===== config.mk =====
export PLATFORM = ihp-sg13g2
export DESIGN_NAME = spline_path_streamer
export DESIGN_NICKNAME = d
export VERILOG_FILES = /design/src/rtl/spline_pkg.sv /design/src/rtl/spline_sample_mux.sv /design/src/rtl/spline_path_streamer.sv
export SDC_FILE = /design/constraint.sdc
export NUM_CORES = 1
export LEC_CHECK = 0
export ABC_CLOCK_PERIOD_IN_PS = 1600
export BUFFER_PORTS_ARGS = -buffer_cell sg13g2_buf_2
export CAP_MARGIN = 20
export CORE_ASPECT_RATIO = 1.1
export CORE_MARGIN = 20
export CORE_UTILIZATION = 52
export DETAILED_ROUTE_END_ITERATION = 16
export GPL_ROUTABILITY_DRIVEN = 1
export HOLD_SLACK_MARGIN = 0.08
export PLACE_DENSITY = 0.79
export SYNTH_ARGS = -nofsm -noshare
export SYNTH_HDL_FRONTEND = slang
export SYNTH_SLANG_ARGS = --single-unit

===== constraint.sdc =====
create_clock -name clock -period 1.6 [get_ports clock]
set_input_delay 0.16 -clock clock [delete_from_list [all_inputs] [get_ports clock]]
set_output_delay 0.16 -clock clock [all_outputs]
set_load 0.03 [all_outputs]

===== src/rtl/spline_pkg.sv =====
// Shared constants, state encoding and sizing helper for spline consumers.
package spline_pkg;

  localparam int SAMPLES_PER_SEG = 10;
  localparam int SAMPLE_W        = 8;

  typedef enum logic [2:0] {
    ST_IDLE    = 3'd0,
    ST_SETTLE  = 3'd1,
    ST_CAPTURE = 3'd2,
    ST_STREAM  = 3'd3,
    ST_DONE    = 3'd4
  } state_e;

  function automatic int total_samples(input int n);
    return SAMPLES_PER_SEG * (n - 1);
  endfunction

endpackage


===== src/rtl/spline_sample_mux.sv =====
// Selects one SAMPLE_W sample out of a packed spline vector; out-of-range indices yield zero.
module spline_sample_mux
  import spline_pkg::*;
#(
  parameter int NUM_SAMPLES = 50,
  parameter int IDX_W       = 6
) (
  input  logic [NUM_SAMPLES*SAMPLE_W-1:0] shadow,
  input  logic [IDX_W-1:0]                idx,
  output logic [SAMPLE_W-1:0]             sample
);

  // Sample selection
  always_comb begin
    sample = '0;
    if (int'(idx) < NUM_SAMPLES) begin
      sample = shadow[int'(idx)*SAMPLE_W +: SAMPLE_W];
    end else begin
      sample = '0;
    end
  end

endmodule


===== src/rtl/spline_path_streamer.sv =====
// Drives the spline enable, snapshots its packed output and streams it one sample per beat.
module spline_path_streamer
  import spline_pkg::*;
#(
  parameter  int N             = 6,
  parameter  int SETTLE_CYCLES = 4,
  localparam int TOTAL         = total_samples(N),
  localparam int IDX_W         = $clog2(TOTAL),
  localparam int APPROX_W      = TOTAL * SAMPLE_W
) (
  input  logic                clock,
  input  logic                reset,
  input  logic                start,
  input  logic                abort,
  input  logic [APPROX_W-1:0] approximation,
  output logic                spline_enable,
  output logic [SAMPLE_W-1:0] point_data,
  output logic [IDX_W-1:0]    point_index,
  output logic                point_valid,
  input  logic                point_ready,
  output logic                point_last,
  output logic                busy,
  output logic                done
);

  state_e                state_q, state_d;
  logic [7:0]            settle_q, settle_d;
  logic [IDX_W-1:0]      index_q, index_d;
  logic [APPROX_W-1:0]   shadow_q, shadow_d;
  logic                  spline_enable_q, spline_enable_d;
  logic [SAMPLE_W-1:0]   point_data_q, point_data_d;
  logic                  point_valid_q, point_valid_d;
  logic                  point_last_q, point_last_d;
  logic                  busy_q, busy_d;
  logic                  done_q, done_d;
  logic [SAMPLE_W-1:0]   sample_s;

  // Next state, settle countdown, snapshot and beat index
  always_comb begin
    state_d  = state_q;
    settle_d = settle_q;
    index_d  = index_q;
    shadow_d = shadow_q;
    case (state_q)
      ST_IDLE: begin
        if (start && !abort) begin
          state_d  = ST_SETTLE;
          settle_d = 8'(SETTLE_CYCLES - 1);
        end else begin
          state_d = ST_IDLE;
        end
      end
      ST_SETTLE: begin
        if (abort) begin
          state_d = ST_IDLE;
          index_d = '0;
        end else if (settle_q == 8'd0) begin
          state_d = ST_CAPTURE;
        end else begin
          settle_d = settle_q - 8'd1;
        end
      end
      ST_CAPTURE: begin
        if (abort) begin
          state_d = ST_IDLE;
          index_d = '0;
        end else begin
          shadow_d = approximation;
          index_d  = '0;
          state_d  = ST_STREAM;
        end
      end
      ST_STREAM: begin
        // Abort wins over a coincident final handshake, so no done pulse follows
        if (abort) begin
          state_d = ST_IDLE;
          index_d = '0;
        end else if (point_valid_q && point_ready) begin
          if (point_last_q) begin
            state_d = ST_DONE;
            index_d = '0;
          end else begin
            index_d = index_q + IDX_W'(1);
          end
        end else begin
          state_d = ST_STREAM;
        end
      end
      ST_DONE: begin
        state_d = ST_IDLE;
      end
      default: begin
        state_d = ST_IDLE;
        index_d = '0;
      end
    endcase
  end

  spline_sample_mux #(
    .NUM_SAMPLES (TOTAL),
    .IDX_W       (IDX_W)
  ) u_mux (
    .shadow (shadow_d),
    .idx    (index_d),
    .sample (sample_s)
  );

  // Registered outputs are derived from the upcoming state
  always_comb begin
    spline_enable_d = (state_d == ST_SETTLE) || (state_d == ST_CAPTURE);
    point_valid_d   = (state_d == ST_STREAM);
    busy_d          = (state_d != ST_IDLE);
    done_d          = (state_d == ST_DONE);
    point_data_d    = '0;
    point_last_d    = 1'b0;
    if (state_d == ST_STREAM) begin
      point_data_d = sample_s;
      point_last_d = (index_d == IDX_W'(TOTAL - 1));
    end else begin
      point_data_d = '0;
      point_last_d = 1'b0;
    end
  end

  // State and output registers
  always_ff @(posedge clock) begin
    if (reset) begin
      state_q         <= ST_IDLE;
      settle_q        <= 8'd0;
      index_q         <= '0;
      shadow_q        <= '0;
      spline_enable_q <= 1'b0;
      point_data_q    <= '0;
      point_valid_q   <= 1'b0;
      point_last_q    <= 1'b0;
      busy_q          <= 1'b0;
      done_q          <= 1'b0;
    end else begin
      state_q         <= state_d;
      settle_q        <= settle_d;
      index_q         <= index_d;
      shadow_q        <= shadow_d;
      spline_enable_q <= spline_enable_d;
      point_data_q    <= point_data_d;
      point_valid_q   <= point_valid_d;
      point_last_q    <= point_last_d;
      busy_q          <= busy_d;
      done_q          <= done_d;
    end
  end

  assign spline_enable = spline_enable_q;
  assign point_data    = point_data_q;
  assign point_index   = index_q;
  assign point_valid   = point_valid_q;
  assign point_last    = point_last_q;
  assign busy          = busy_q;
  assign done          = done_q;

endmodule

==> results of run 1 <==
sequential cells by signal, summed over array words and instances (netlist names):
signal         count
point_last         1
state_q            3
shadow_q         400
point_valid        1
point_data         8
settle_q           8
busy               1
point_index        6
spline_enable      1
metrics by stage:
| stage | setup TNS [ns] | utilization |
|---|---|---|
| finish | -8.88 | 0.819 |
| global route | -16.95 | 0.819 |
| CTS | -3.75 | 0.776 |
| detailed placement | -39.32 | 0.648 |
| global placement | -36.44 | 0.648 |
| floorplan | -0.171 | - |
worst max path at each step:
| stage | slack [ns] | end | cells after the start |
|---|---|---|---|
| 3_5_place_dp | -0.57 | point_data[5]$_SDFF_PP0_ | 12 |
| 6_report | -0.52 | point_data[7]$_SDFF_PP0_ | 15 |
| 4_1_cts | -0.35 | point_data[5]$_SDFF_PP0_ | 11 |
| 3_3_place_gp | -0.57 | point_data[5]$_SDFF_PP0_ | 12 |
| 5_1_grt | -0.60 | point_data[5]$_SDFF_PP0_ | 11 |
| 2_1_floorplan | -0.05 | point_data[4]$_SDFF_PP0_ | 13 |
final cells by class:
type                       instances  area share
timing repair buffer            1429       0.284
clock buffer                      66      0.0452
tie                              429      0.0474
inverter                          16     0.00141
multi-input combinational       1985       0.302
sequential                       429       0.320
layer usage:
layer	track usage	part of all wire	vias to the layer above	wire length [microns]
Metal1	-	-	12300	-
Metal2	0.439	0.45	13900	75800
Metal3	0.232	0.36	3142	59800
Metal4	0.0558	0.19	95	31000
Metal5	0.000481	0.0026	-	434
report_power, final:
group | internal (W) | switching [W] | total, W
combinational | 0.00101 | 0.000913 | 0.00193
sequential | 0.0147 | 0.0000553 | 0.0147
clock | 0.00596 | 0.00357 | 0.00952
total | 0.0217 | 0.00454 | 0.0262
worst max-delay path: cells and delay by family, from the launching register on:
kind	cells	cell delay, ns
buffers and inverters	6	0.58
flip-flops	1	0.20
AO/OA/AOI/OAI	5	0.75
XOR/XNOR	1	0.06
AND/OR/NAND/NOR	3	0.41
cell families after synthesis:
logic type	count (synthesis)	share of synthesized area
buffers and inverters	265	0.0681
AO/OA/AOI/OAI	575	0.128
AND/OR/NAND/NOR	1271	0.233
multiplexers	135	0.0750
XOR/XNOR	4	0.00137
other	1	0.000171
flip-flops	429	0.495
Yosys cell counts, types with 27 or more instances:
cell,number
a21oi_1,435
a22oi_1,35
buf_1,98
buf_2,90
buf_4,27
buf_8,30
dfrbpq_1,429
mux2_1,98
mux4_1,37
nand2_1,922
nand3_1,81
nor2_1,100
nor3_1,42
o21ai_1,70
repair_timing:
item,in CTS,in global routing
setup endpoints to repair,276,318
pin swaps,59,135
setup buffers,57,51
hold buffers,359,0
hold endpoints to repair,359,0
resized for setup,180,462
==> qor.csv, run 1 <==
metric;value;unit
Placed Cells;3829;
worst hold path cell count;3;
share of cells above drive strength 1;0.257;
Non-Filler Instances;4354;
area of the multi-input gates;19800;sq um
Mapped Cells;2680;
global route total overflow;0;
Die Wd;313;microns
initial antenna violation count;0;
Synth Flop Type;dfrbpq_1;
worst r2r dst;point_data[7]$_SDFF_PP0_;
CTS Sinks;429;
crit start category;register;
wire per inst;38.4;microns
Clock Skew;0.0147;ns
number of global-route vias before repair;26300;
sequential cell area;21000;sq um
Crit Path Class;reg2reg;
CTS clk-pin slew, worst paths;0.03;ns
Pre-antenna DRT Iters;5;
CP required;1.76;ns
#FFs+latches synth;429;
hold slack;0.125;ns
tapcell count;0;
Synth Area per Inst;15.9;sq um
sequential-to-total area share from yosys stat;0.495;
Most common cell on crit path;buf_8;
post-placement setup slack;-0.573;ns
Post-DRT Antenna Nets;0;
CP startpoint;point_valid$_SDFF_PP0_;
maximum clock path buffer count;3;
total power draw;0.0262;W
CP Capture Type;register;
Clock Latency Late Sink;0.30;ns
PD cells;399;nW/um^2
Slew Limit Fails;0;
Arrival @ worst endpoint;2.28;ns
Setup WS post-layout;-0.524;ns
post-DP HPWL;98000;microns
Yosys top cell area share;0.495;
outcome;complete, but fails checks;
number of DRC markers in iteration 0;3537;
core box area;80200;sq um
Period minus WS final;2.12;ns
max frequency;471;MHz
cts bufs inserted;63;
maximum VDD drop;0.0178;V
failing checks;negative setup slack;
hold path start;approximation[297];
FF-to-FF path depth;15;
filler cell count in the final layout;2563;
post-route clock period utilization;1.33;
RR Startpoint;point_valid$_SDFF_PP0_;
post-synthesis cell type count;36;
gpl congestion;0.599;
top cells by area, synth;dfrbpq_1 (49%), nand2_1 (16%), a21oi_1 (9.3%), mux2_1 (4.2%), mux4_1 (3.3%);
initial core utilization;0.530;
Row Count;78;
Port-buffer cells;423;
most common cell after layout, fill and taps aside;nand2_1;
first-pass GRT wire length;211000;microns
WL final;167000;microns
Syn. warnings;1;
worst-path fanout max;6;
H-tree Lvls;3;
RSZ-0062 raised after global routing;true;
most frequent cells in the layout;nand2_1 (800), buf_2 (534), tiehi (429);
worst-margin pin slew;0.375;ns
slowest stage delay, CP;0.27;ns
Via density;6.78;
largest net degree at the start of global routing;9;
final hold vios;0;
end of the worst hold path;shadow_q[297]$_SDFF_PP0_;
area leader, netlist;dfrbpq_1;
CTS tree;done;
Inserted Diodes;0;
Die Span Y;340;microns
Rel. slew slack;0.851;
post-route cell area;65700;sq um
CP max stage cell;a221oi_1;
Max Cap Violations;0;
HP Class;in2reg;
# setup viols final;67;
placed cell area;52000;sq um
CTS root buffer;buf_16;
GRT Total Usage;0.175;
vias;29500;
DIE AREA;106000;sq um
drc violations;0;
R2R setup slack;-0.52;ns
# nets final;4758;
num ports;424;
crit-path cells;and4_1 -> buf_8 -> buf_8 -> xor2_1 -> a22oi_1 -> buf_8 -> buf_1 -> buf_8 -> buf_8 -> nand2_1 -> a21oi_2 -> o21ai_1 -> a221oi_1 -> nor4_2 -> o21ai_1;
Synth-to-Final Area Change;54.5;%
max-fanout violation count;0;
Leak;1610;nW
Post-Synthesis Cell Area;42500;sq um
Power figures use the tool's default switching activity.
==> run 2: changes to the inputs <==
--- a/config.mk
+++ b/config.mk
@@ -10,11 +10,11 @@
 export CAP_MARGIN = 20
 export CORE_ASPECT_RATIO = 1.1
 export CORE_MARGIN = 20
-export CORE_UTILIZATION = 52
+export CORE_UTILIZATION = 40
 export DETAILED_ROUTE_END_ITERATION = 16
 export GPL_ROUTABILITY_DRIVEN = 1
 export HOLD_SLACK_MARGIN = 0.08
-export PLACE_DENSITY = 0.79
+export SLEW_MARGIN = 30
 export SYNTH_ARGS = -nofsm -noshare
 export SYNTH_HDL_FRONTEND = slang
 export SYNTH_SLANG_ARGS = --single-unit
==> run 2 against run 1 <==
  * The run still ends with negative setup slack unresolved
  * First-iteration DRC count shrank 59%
  * Fmax grew 7.3%
  * Setup slack better by 0.15 ns
  * Wire length fell by 22%
  * Via count fell by 19%
  * Global-route usage shrank 5.3 points
  * Final area shrank 5.0%
  * Sequential power hardly changed
  * Combinational power fell by 12%
  * Register-to-register slack better by 0.15 ns
  * Total power decreased by 2.0%
  * Clock power decreased by 3.0%
  * Critical path type unchanged
  * Critical endpoint is now point_data[4]$_SDFF_PP0_
  * Largest cell class unchanged
  * Highest routed layer unchanged
==> qor.csv, run 2 (synthesis gave the netlist of run 1 again) <==
metric;value;unit
Rel. slew slack;0.892;
most common cell after layout, fill and taps aside;nand2_1;
RSZ-0062 raised after global routing;true;
worst-margin pin slew;0.270;ns
CP max stage cell;or4_1;
max reg flops;400;
Row Count;89;
post-placement setup slack;-0.566;ns
setup TNS;-2.73;ns
Reg with most FFs;shadow_q;
number of global-route vias before repair;24600;
CP delay by family, top;simple AND/OR/NAND/NOR gates;
cts bufs inserted;63;
# setup viols final;11;
Crit Path Class;reg2reg;
# nets final;4700;
WL final;130000;microns
DIE AREA;134000;sq um
slowest stage delay, CP;0.23;ns
Slew Limit Fails;0;
Setup WS post-layout;-0.378;ns
Arrival @ worst endpoint;2.16;ns
Die Span Y;382;microns
gpl congestion;0.582;
CP endpoint;point_data[4]$_SDFF_PP0_;
Pre-antenna DRT Iters;5;
most frequent cells in the layout;nand2_1 (901), buf_2 (526), tiehi (429);
maximum VDD drop;0.0151;V
crit-path cells;buf_1 -> and2_1 -> nand4_1 -> and3_2 -> buf_8 -> buf_16 -> buf_16 -> mux4_1 -> o21ai_1 -> o21ai_1 -> or4_1 -> a21o_1;
failing checks;negative setup slack;
CP startpoint;point_valid$_SDFF_PP0_;
outcome;complete, but fails checks;
Post-DRT Antenna Nets;0;
drc violations;0;
Clock Skew;0.00961;ns
PD cells;411;nW/um^2
Port-buffer cells;423;
final hold vios;0;
post-DP HPWL;99900;microns
number of DRC markers in iteration 0;1451;
first-pass GRT wire length;187000;microns
num ports;424;
RR Startpoint;point_valid$_SDFF_PP0_;
worst r2r dst;point_data[4]$_SDFF_PP0_;
maximum clock path buffer count;3;
Inserted Diodes;0;
tapcell count;0;
critical path depth in cells;12;
vias;24000;
max frequency;505;MHz
core box area;104000;sq um
FF-to-FF path depth;12;
Leak;3100;nW
worst-path fanout max;5;
share of cells above drive strength 1;0.190;
wire per inst;30.2;microns
initial core utilization;0.407;
Via density;5.58;
CP Capture Type;register;
Die Wd;351;microns
R2R setup slack;-0.38;ns
CP required;1.78;ns
hold slack;0.136;ns
HP Class;in2reg;
largest net degree at the start of global routing;9;
CTS clk-pin slew, worst paths;0.03;ns
initial antenna violation count;1;
crit start category;register;
post-route clock period utilization;1.24;
Synth-to-Final Area Change;46.8;%
Clock Latency Late Sink;0.30;ns
CTS tree;done;
H-tree Lvls;3;
Max Cap Violations;0;
global route total overflow;0;
Period minus WS final;1.98;ns
CTS root buffer;buf_16;
CTS Sinks;429;
WP buf/inv;4;
GRT Total Usage;0.122;
max-fanout violation count;0;
==> run 2: cell count changes in the layout (fill, tap and decap cells not counted), moves of 33 or more <==
cell	change
nand2_2	-101
a21oi_2	-92
buf_8	-33
a21oi_1	+92
nand2_1	+101
buf_16	-33
==> run 2: cell type report <==
| class | count | area, sq um |
|---|---|---|
| clock buffer | 66 | 2970 |
| inverter | 16 | 88.9 |
| tie | 429 | 3110 |
| fill | 5402 | 42100 |
| multi-input combinational | 1985 | 18900 |
| timing repair buffer | 1371 | 16300 |
| sequential | 429 | 21000 |
==> run 2: repair_timing <==
action	in CTS	in global routing
pin swaps	47	59
hold buffers	363	0
gates resized for setup	90	138
setup endpoints to repair	213	239
endpoints found under the hold margin	363	0
setup buffers	25	12
==> run 2: worst min-delay path, stage by stage <==
cell and delay [ns]:
buf_2 0.06, nand2_1 0.05, buf_1 0.07, a21oi_1 0.05
==> run 2: where the power goes <==
group	internal [W]	total, W	switching (W)
Combinational	0.000949	0.00169	0.000745
Clock	0.00595	0.00923	0.00328
Sequential	0.0147	0.0147	0.0000456
==> run 2: worst min-delay path by stage <==
stage | start | endpoint | slack, ns | cells after the start
3_5_place_dp | shadow_q[191]$_SDFF_PP0_ | shadow_q[191]$_SDFF_PP0_ | 0.29 | 2
5_1_grt | approximation[0] | shadow_q[0]$_SDFF_PP0_ | 0.08 | 4
4_1_cts | approximation[131] | shadow_q[131]$_SDFF_PP0_ | 0.08 | 4
6_report | approximation[0] | shadow_q[0]$_SDFF_PP0_ | 0.14 | 4
3_3_place_gp | shadow_q[190]$_SDFF_PP0_ | shadow_q[190]$_SDFF_PP0_ | 0.28 | 2
2_1_floorplan | approximation[100] | shadow_q[100]$_SDFF_PP0_ | 0.27 | 2
==> run 2: metal layers <==
metal   vias to the layer above  wire [microns]  GRT usage
Metal1                    12200               -          -
Metal4                        2            4050    0.00205
Metal2                    11100           63900      0.282
Metal5                        -               4          0
Metal3                      647           61900      0.210
==> run 2: stage by stage <==
step | util | cell area [sq um] | std cells | total power, W
after floorplan | - | 45700 | 3108 | 0.0153
after global placement | 0.497 | 52000 | 3834 | 0.0159
after detailed placement | 0.497 | 52000 | 3834 | 0.0159
after CTS | 0.589 | 61500 | 4286 | 0.0256
after global routing | 0.597 | 62400 | 4296 | 0.0262
final | 0.597 | 62400 | 4296 | 0.0257
==> run 3: changes to the inputs <==
--- a/config.mk
+++ b/config.mk
@@ -14,6 +14,7 @@
 export DETAILED_ROUTE_END_ITERATION = 16
 export GPL_ROUTABILITY_DRIVEN = 1
 export HOLD_SLACK_MARGIN = 0.08
+export REMOVE_ABC_BUFFERS = 1
 export SLEW_MARGIN = 30
 export SYNTH_ARGS = -nofsm -noshare
 export SYNTH_HDL_FRONTEND = slang
==> run 3 against run 2 <==
  * The run still ends with negative setup slack unresolved
  * Clock power hardly changed
  * Non-clock buffer count is 37 higher
  * First-iteration DRC count is 5.0% lower
  * Clock-buffer cell count stayed put
  * Critical endpoint unchanged
==> qor.csv, run 3 (synthesis gave the netlist of run 1 again) <==
metric;value;unit
CP delay by family, top;compound AO/OA/AOI/OAI gates;
Pre-antenna DRT Iters;5;
Die Wd;351;microns
Inserted Diodes;0;
outcome;complete, but fails checks;
hold slack;0.123;ns
Seq pwr share;0.574;
filler cell count in the final layout;5318;
HP Class;in2reg;
DIE AREA;134000;sq um
number of DRC markers in iteration 0;1378;
final hold vios;0;
Post-DRT Antenna Nets;0;
maximum VDD drop;0.0319;V
gpl congestion;0.591;
Arrival @ worst endpoint;2.16;ns
# nets final;4737;
post-DP HPWL;96600;microns
CP max stage cell;and4_2;
share of cells above drive strength 1;0.201;
most frequent cells in the layout;nand2_1 (901), buf_2 (548), tiehi (429);
Die Span Y;382;microns
CP Capture Type;register;
area of the multi-input gates;18900;sq um
Max Cap Violations;0;
initial antenna violation count;0;
drc violations;0;
RSZ-0062 raised after global routing;true;
WP buf/inv;4;
wire per inst;30.2;microns
H-tree Lvls;3;
CTS tree;done;
failing checks;negative setup slack;
worst-path fanout max;7;
Row Count;89;
cts bufs inserted;63;
Crit Path Class;reg2reg;
crit start category;register;
Most common cell on crit path;buf_2;
global route total overflow;0;
CTS root buffer;buf_16;
Clock Skew;0.0110;ns
Setup WS post-layout;-0.381;ns
Clk pwr share;0.360;
worst-margin pin slew;0.310;ns
CTS Sinks;429;
core box area;104000;sq um
sequential cell area;21000;sq um
first-pass GRT wire length;188000;microns
num ports;424;
GRT Total Usage;0.122;
max-fanout violation count;0;
maximum clock path buffer count;3;
Psw;0.00407;W
largest net degree at the start of global routing;9;
Slew Limit Fails;0;
initial core utilization;0.407;
most common cell after layout, fill and taps aside;nand2_1;
Switching Share;0.159;
Via density;5.57;
number of global-route vias before repair;24800;
CTS clk-pin slew, worst paths;0.03;ns
Synth-to-Final Area Change;49.0;%
CP required;1.78;ns
crit-path cells;and4_2 -> xor2_1 -> a22oi_1 -> buf_2 -> buf_8 -> buf_2 -> nor2_2 -> a221oi_1 -> buf_2 -> a221oi_1 -> a21o_1;
vias;24100;
Combinational Power Share;0.066;
Reg with most FFs;shadow_q;
max reg flops;400;
WL final;131000;microns
Port-buffer cells;423;
max frequency;505;MHz
Clock Latency Late Sink;0.30;ns
tapcell count;0;
slowest stage delay, CP;0.29;ns
Rel. slew slack;0.876;
internal power;0.0216;W
PD cells;405;nW/um^2
post-route clock period utilization;1.24;
Period minus WS final;1.98;ns
# setup viols final;8;
Leak;3070;nW
total power draw;0.0257;W
==> run 3: power by group through the flow <==
| stage | Sequential (W) | Clock [W] | Combinational, W |
|---|---|---|---|
| floorplan | 0.0148 | 0 | 0.000451 |
| detailed placement | 0.0148 | 0 | 0.00103 |
| CTS | 0.0147 | 0.00927 | 0.00159 |
| global route | 0.0147 | 0.00965 | 0.00182 |
| global placement | 0.0148 | 0 | 0.00103 |
| finish | 0.0147 | 0.00923 | 0.00170 |
==> run 3: metal layers <==
| layer | wire (microns) | up-vias | track usage |
|---|---|---|---|
| Metal1 | - | 12300 | - |
| Metal2 | 63200 | 11200 | 0.275 |
| Metal3 | 63500 | 656 | 0.215 |
| Metal4 | 4100 | 22 | 0.00307 |
| Metal5 | 283 | - | 0.000664 |
==> run 3: layout make-up <==
cell class	count	share of cell area
Multi-Input combinational cell	1985	0.299
Timing Repair Buffer	1408	0.272
Sequential cell	429	0.332
Clock buffer	66	0.0469
Inverter	16	0.00138
Tie cell	429	0.0492
==> run 3: metrics by stage <==
step	std cells	cell area [sq um]	setup TNS [ns]	util	worst slack, ns
after floorplan	2859	42800	-3275.50	-	-9.59
after global placement	3828	52100	-25.09	0.499	-0.536
after detailed placement	3828	52100	-28.12	0.499	-0.577
after CTS	4295	62000	-2.13	0.594	-0.294
after global routing	4333	63300	-3.63	0.606	-0.458
final	4333	63300	-2.52	0.606	-0.381
==> run 3: what timing repair did <==
action / in CTS / in global routing
endpoints found under the setup margin: 198 / 244
hold buffers: 364 / 0
gates cloned: 0 / 0
pin swaps: 41 / 43
resized for setup: 107 / 172
setup buffers: 40 / 38
hold endpoints to repair: 363 / 0
==> run 3: worst reg2reg max path, stage by stage (launching register included) <==
cell      delay (ns)
dfrbpq_2        0.21
and4_2          0.29
xor2_1          0.15
a22oi_1         0.10
buf_2           0.12
buf_8           0.08
buf_2           0.09
nor2_2          0.17
a221oi_1        0.20
buf_2           0.15
a221oi_1        0.21
a21o_1          0.12
==> run 3: worst paths after layout <==
kind | from | end | slack (ns) | cells past startpoint
max | point_index[0]$_SDFF_PP0_ | point_data[4]$_SDFF_PP0_ | -0.38 | 11
min | approximation[131] | shadow_q[131]$_SDFF_PP0_ | 0.12 | 4
max reg2reg | point_index[0]$_SDFF_PP0_ | point_data[4]$_SDFF_PP0_ | -0.38 | 11
min reg2reg | shadow_q[42]$_SDFF_PP0_ | shadow_q[42]$_SDFF_PP0_ | 0.30 | 2
